[src/rtl/counter_run_scheduler_pkg.sv]
// Shared types and helpers for the counter run scheduler.
// Optional build macro CNT_SCHED_PRIO0_EN is consumed by rr_arbiter and counter_run_scheduler.
package counter_run_scheduler_pkg;

    typedef enum logic [1:0] {
        IDLE = 2'd0,
        LOAD = 2'd1,
        RUN  = 2'd2,
        DONE = 2'd3
    } sched_state_e;

    localparam int LEN_BUS_MAX = 1024;

    // Extract run-length slice idx (width bits each) from a zero-extended packed bus.
    function automatic logic [63:0] len_slice(input logic [LEN_BUS_MAX-1:0] bus,
                                              input int unsigned idx,
                                              input int unsigned width);
        logic [LEN_BUS_MAX-1:0] shifted;
        shifted = bus >> (idx * width);
        return shifted[63:0] & ((64'd1 << width) - 64'd1);
    endfunction

endpackage

[src/rtl/counter_run_scheduler_rr_arbiter.sv]
// Combinational round-robin arbiter: first requester after 'last', wrapping.
// With CNT_SCHED_PRIO0_EN defined, requester 0 wins outright and is skipped by the rotation.
module rr_arbiter #(
    parameter  int NUM_REQ = 4,
    localparam int IDX_W   = $clog2(NUM_REQ)
) (
    input  logic [NUM_REQ-1:0] req,
    input  logic [IDX_W-1:0]   last,
    output logic [NUM_REQ-1:0] grant,
    output logic [IDX_W-1:0]   grant_idx,
    output logic               any
);

    int   c;
    logic elig;

    always_comb begin
        grant     = '0;
        grant_idx = '0;
        any       = 1'b0;
        c         = 0;
        elig      = 1'b0;
`ifdef CNT_SCHED_PRIO0_EN
        if (req[0]) begin
            grant[0] = 1'b1;
            any      = 1'b1;
        end
`endif
        for (int i = 1; i <= NUM_REQ; i++) begin
            c    = (int'(last) + i) % NUM_REQ;
            elig = req[IDX_W'(c)];
`ifdef CNT_SCHED_PRIO0_EN
            if (c == 0) elig = 1'b0;
`endif
            if (!any && elig) begin
                grant[IDX_W'(c)] = 1'b1;
                grant_idx        = IDX_W'(c);
                any              = 1'b1;
            end
        end
    end

endmodule

[src/rtl/counter_run_scheduler.sv]
// Time-shares one external up-counter between NUM_REQ requesters, one run at a time.
// Build option CNT_SCHED_PRIO0_EN: requester 0 gets strict priority and never moves the pointer.
module counter_run_scheduler
    import counter_run_scheduler_pkg::*;
#(
    parameter  int WIDTH   = 8,
    parameter  int NUM_REQ = 4,
    localparam int IDX_W   = $clog2(NUM_REQ)
) (
    input  logic                     clk,
    input  logic                     reset_n,
    input  logic [NUM_REQ-1:0]       req_valid,
    input  logic [NUM_REQ*WIDTH-1:0] req_len,
    output logic [NUM_REQ-1:0]       req_ready,
    input  logic                     abort,
    output logic                     cnt_load,
    output logic [WIDTH-1:0]         cnt_load_value,
    output logic                     cnt_enable,
    input  logic [WIDTH-1:0]         cnt_count,
    input  logic                     cnt_overflow,
    output logic                     busy,
    output logic [IDX_W-1:0]         grant_id,
    output logic                     done,
    output logic [IDX_W-1:0]         done_id,
    output logic                     done_err
);

    sched_state_e         state_q, state_d;
    logic [IDX_W-1:0]     ptr_q;
    logic [IDX_W-1:0]     id_q;
    logic [WIDTH-1:0]     len_q;
    logic                 err_q, err_d;
    logic                 capture;
    logic [NUM_REQ-1:0]   arb_grant;
    logic [IDX_W-1:0]     arb_idx;
    logic                 arb_any;

    rr_arbiter #(.NUM_REQ(NUM_REQ)) u_arb (
        .req       (req_valid),
        .last      (ptr_q),
        .grant     (arb_grant),
        .grant_idx (arb_idx),
        .any       (arb_any)
    );

    always_ff @(posedge clk or negedge reset_n) begin
        if (!reset_n) begin
            state_q <= IDLE;
            ptr_q   <= IDX_W'(NUM_REQ - 1);
            err_q   <= 1'b0;
        end else begin
            state_q <= state_d;
            err_q   <= err_d;
`ifdef CNT_SCHED_PRIO0_EN
            if (state_q == DONE && id_q != '0) ptr_q <= id_q;
`else
            if (state_q == DONE) ptr_q <= id_q;
`endif
        end
    end

    // Run parameters are only meaningful while busy, so they carry no reset.
    always_ff @(posedge clk) begin
        if (capture) begin
            len_q <= WIDTH'(len_slice(LEN_BUS_MAX'(req_len), 32'(arb_idx), 32'(WIDTH)));
            id_q  <= arb_idx;
        end
    end

    always_comb begin
        state_d    = state_q;
        err_d      = err_q;
        capture    = 1'b0;
        req_ready  = '0;
        cnt_load   = 1'b0;
        cnt_enable = 1'b0;
        case (state_q)
            IDLE: begin
                if (arb_any) begin
                    req_ready = arb_grant;
                    capture   = 1'b1;
                    err_d     = 1'b0;
                    state_d   = LOAD;
                end
            end
            LOAD: begin
                cnt_load = 1'b1;
                if (abort) begin
                    err_d   = 1'b1;
                    state_d = DONE;
                end else begin
                    state_d = RUN;
                end
            end
            RUN: begin
                cnt_enable = (cnt_count != len_q) && !abort;
                // abort beats overflow beats a length match
                if (abort || cnt_overflow) begin
                    err_d   = 1'b1;
                    state_d = DONE;
                end else if (cnt_count == len_q) begin
                    err_d   = 1'b0;
                    state_d = DONE;
                end
            end
            DONE: begin
                state_d = IDLE;
            end
            default: state_d = IDLE;
        endcase
    end

    assign cnt_load_value = '0;
    assign busy           = (state_q != IDLE);
    assign grant_id       = busy ? id_q : '0;
    assign done           = (state_q == DONE);
    assign done_id        = done ? id_q : '0;
    assign done_err       = done && err_q;

endmodule

[config.mk]
export PLATFORM = asap7
export DESIGN_NAME = counter_run_scheduler
export DESIGN_NICKNAME = d
export VERILOG_FILES = /design/src/rtl/counter_run_scheduler_pkg.sv /design/src/rtl/counter_run_scheduler_rr_arbiter.sv /design/src/rtl/counter_run_scheduler.sv
export SDC_FILE = /design/constraint.sdc
export NUM_CORES = 1
export LEC_CHECK = 0
export BUFFER_PORTS_ARGS = -buffer_cell BUFx2_ASAP7_75t_R
export CAP_MARGIN = 20
export CORE_MARGIN = 2
export CORE_UTILIZATION = 25
export CORNER = TC
export CTS_CLUSTER_DIAMETER = 40
export DETAILED_ROUTE_END_ITERATION = 6
export HOLD_SLACK_MARGIN = 2.0
export PLACE_DENSITY = 0.57
export REMOVE_ABC_BUFFERS = 1
export SLEW_MARGIN = 20
export SYNTH_ARGS = -nofsm -noshare
export SYNTH_HDL_FRONTEND = slang
export SYNTH_SLANG_ARGS = --single-unit
[constraint.sdc]
# times in ps, capacitances in fF
create_clock -name clk -period 300 [get_ports clk]
set_input_delay 15 -clock clk [delete_from_list [all_inputs] [get_ports clk]]
set_output_delay 15 -clock clk [all_outputs]
set_load 1 [all_outputs]
==> out/qor.yml <==
clockRootBuffer: "BUFx2"
yosys.area.top_type: "DFFHQNx1"
cts_tree: "done"
routed-wl-m4_um: 71
cp_data_required_time_ps: 344
cp.arrival_ps: 322
design_area_um2: 23.9
layout_min_cycle_time_ps: 278
timing.critical_path.buf_inv: 0
rsz0062_at_grt: "no"
crit_path_top_delay_cell: "DFFASRHQNx1"
vias_per_cell: 5.19
route.vias.total: 1428
crit_type: "flip-flop to flip-flop"
synth.avg_cell_area_um2: 0.118
cpLargestDelayFamily: "compound AO/OA/AOI/OAI gates"
die-area_um2: 152
max_cap_viol_count: 0
insertion_delay_ps: 45
clkTransAtPathRegs_ps: 29
tightestPinTransition_ps: 68.6
die_y_um: 12.3
r2r_cells: 6
grt_pass1_wl_um: 718
crit_path_frequent_cell: "OA21x2"
placed_area_um2: 23.0
setup_viol: 0
layout-drive-gt1-share_pct: 54.4
irDropWorstVdd_uv: 3780
hold_viol: 0
hpwl_um: 407
top_layer: "M5"
cts-buffers-inserted: 3
fp.dieW_um: 12.3
drc: 0
n_antenna_cell: 0
gp_congestion: 0.512
crit_fanout: 16
cp-end-kind: "flip-flop"
num_rows: 30
m3WireLength_um: 175
synth_seq_cells: 15
fillers: 355
synth_top_area_share_pct: 16.9
grt-ovfl-total: 0
ctsLongestPathBuffers: 2
coreArea_um2: 66.9
area_growth_pct: 38.4
drt-m2-wl_um: 170
synth-seq-area-share_pct: 27.8
finalSetupTns_ps: 0
start_util_pct: 25.8
multi_input_area_um2: 10.8
p_leak_nw: 17.9
power_density_nw_per_um2: 20400
wirelength_um: 459
worstHoldPathType: "input pin to async pin"
worstSetupStartpointType: "flip-flop"
clkSinkCount: 15
grt_pass1_vias: 1464
fmax_mhz: 3600
drv_slew: 0
skew_ps: 4.99
synth_cell_types: 25
crit_chain: "NAND2x1 -> OA211x2 -> OA21x2 -> AND2x2 -> OA21x2 -> AO221x2"
io_pins: 69
htreeDepth: 1
grt_usage_pct: 3.68
path_depth: 6
drt_iter0_drc: 20
max-slew-margin-rel_pct: 78.6
cpPeakStageDelay_ps: 82
portBuffers: 58
postRouteAntennaNets: 0
drtPass1Iterations: 3
nets: 264
avgRoutedWirePerCell_um: 1.67
seq_area_um2: 4.81
syn_area_um2: 17.3
post-cts-setup-buffers: 0
period_share_pct: 92.6
syn_inst: 147
yosysWarningCount: 1
outcome: "complete, no violations"
grt_max_degree: 17
ys_top_cells_by_area: "DFFHQNx1, AND2x2, DFFASRHQNx1, AO21x1, XOR2x2"
[worst min-delay path, stage by stage]
cell and delay [ps]:
BUFx2 13, BUFx2 15, BUFx2 16, BUFx2 24
[per-stage QoR]
| step | total power, mW | util (%) | instances | setup slack [ps] | hold slack, ps |
|---|---|---|---|---|---|
| 2_1_floorplan | 0.365 | - | 147 | 30.3 | -11.7 |
| 5_1_grt | 0.510 | 35.8 | 275 | 11.8 | 5.27 |
| 4_1_cts | 0.493 | 35.8 | 275 | 23.0 | 6.13 |
| 3_3_place_gp | 0.427 | 34.4 | 267 | 24.5 | 13.0 |
| 3_5_place_dp | 0.429 | 34.4 | 267 | 23.9 | 12.7 |
| 6_report | 0.488 | 35.8 | 275 | 22.2 | 6.27 |
[cell usage in the layout, fill, tap and decap left out, drive strengths merged]
master,Yosys,routed
OR2,3,3
INV,12,12
AOI21,2,2
AO221,8,8
AO22,1,1
AO21,20,20
AND4,3,3
AND2,23,23
DFFASRHQN,5,5
TIEHI,1,5
NAND2,6,6
OAI21,2,2
TIELO,1,10
OR3,1,1
OR4,1,1
OA21,7,7
AND3,1,1
XOR2,9,9
BUF,13,68
OA211,3,3
DFFHQN,10,10
OA222,1,1
NOR2,14,14
[what timing repair did]
action | CTS | global route
resized for setup | 0 | 0
setup endpoints to repair | 0 | 0
hold buffers | 4 | 0
hold endpoints to repair | 6 | 0
[sequential cells by signal, indices dropped and copies added (netlist names)]
| signal | flops |
|---|---|
| ptr_q | 2 |
| err_q | 1 |
| id_q | 2 |
| state_q | 2 |
| len_q | 8 |
[layer usage]
metal | vias to the layer above | global-route usage [%]
M7 | - | 0
M5 | 0 | 1.59
M6 | 0 | 0
M1 | 611 | -
M4 | 32 | 3.16
M2 | 689 | 7.37
M3 | 96 | 6.16
[power by group]
| group | switching, mW | internal, mW | total, mW |
|---|---|---|---|
| Clock | 0.0213 | 0.0433 | 0.0646 |
| Sequential | 0.0318 | 0.113 | 0.145 |
| Combinational | 0.119 | 0.160 | 0.279 |
[Yosys cell counts]
cell type    count
AO221x2          2
AND3x1           1
OA222x2          1
OR3x1            1
NOR2x1          14
AO22x1           1
OA211x2          3
AOI21x1          2
BUFx6f           1
INVx1           12
NAND2x1          6
BUFx2           12
AND2x2          23
TIEHIx1          1
TIELOx1          1
AO221x1          6
XOR2x2           9
OR4x2            1
OAI21x1          2
AO21x1          20
DFFHQNx1        10
AND4x1           3
OA21x2           7
DFFASRHQNx1      5
OR2x2            3
[area by class of cell]
class / instances / share of cell area, %
Sequential cell: 15 / 20.1
Multi-Input combinational cell: 105 / 45.3
Timing Repair Buffer: 64 / 19.6
Tap cell: 60 / 7.31
Inverter: 12 / 2.19
Clock buffer: 4 / 2.74
Tie cell: 15 / 2.74
[path summary, 6_finish.rpt]
path	start	slack, ps	to
max	ptr_q[0]	22	len_q[5]
min	reset_n	6	state_q[1]
max reg2reg	ptr_q[0]	22	len_q[5]
min reg2reg	id_q[1]	67	id_q[1]
max in group asynchronous	reset_n	264	ptr_q[0]
min in group clk	req_len[9]	7	len_q[1]
[cells by family (layout without fill, tap and decap cells)]
family | count (synthesis) | in the layout | share of synthesized area [%]
flip-flops | 15 | 15 | 27.8
AND/OR/NAND/NOR | 52 | 52 | 26.7
AO/OA/AOI/OAI | 44 | 44 | 27.7
other | 2 | 15 | 0.506
buffers and inverters | 25 | 80 | 8.94
XOR/XNOR | 9 | 9 | 8.35
Note: power is estimated with default switching activity, not from simulation.
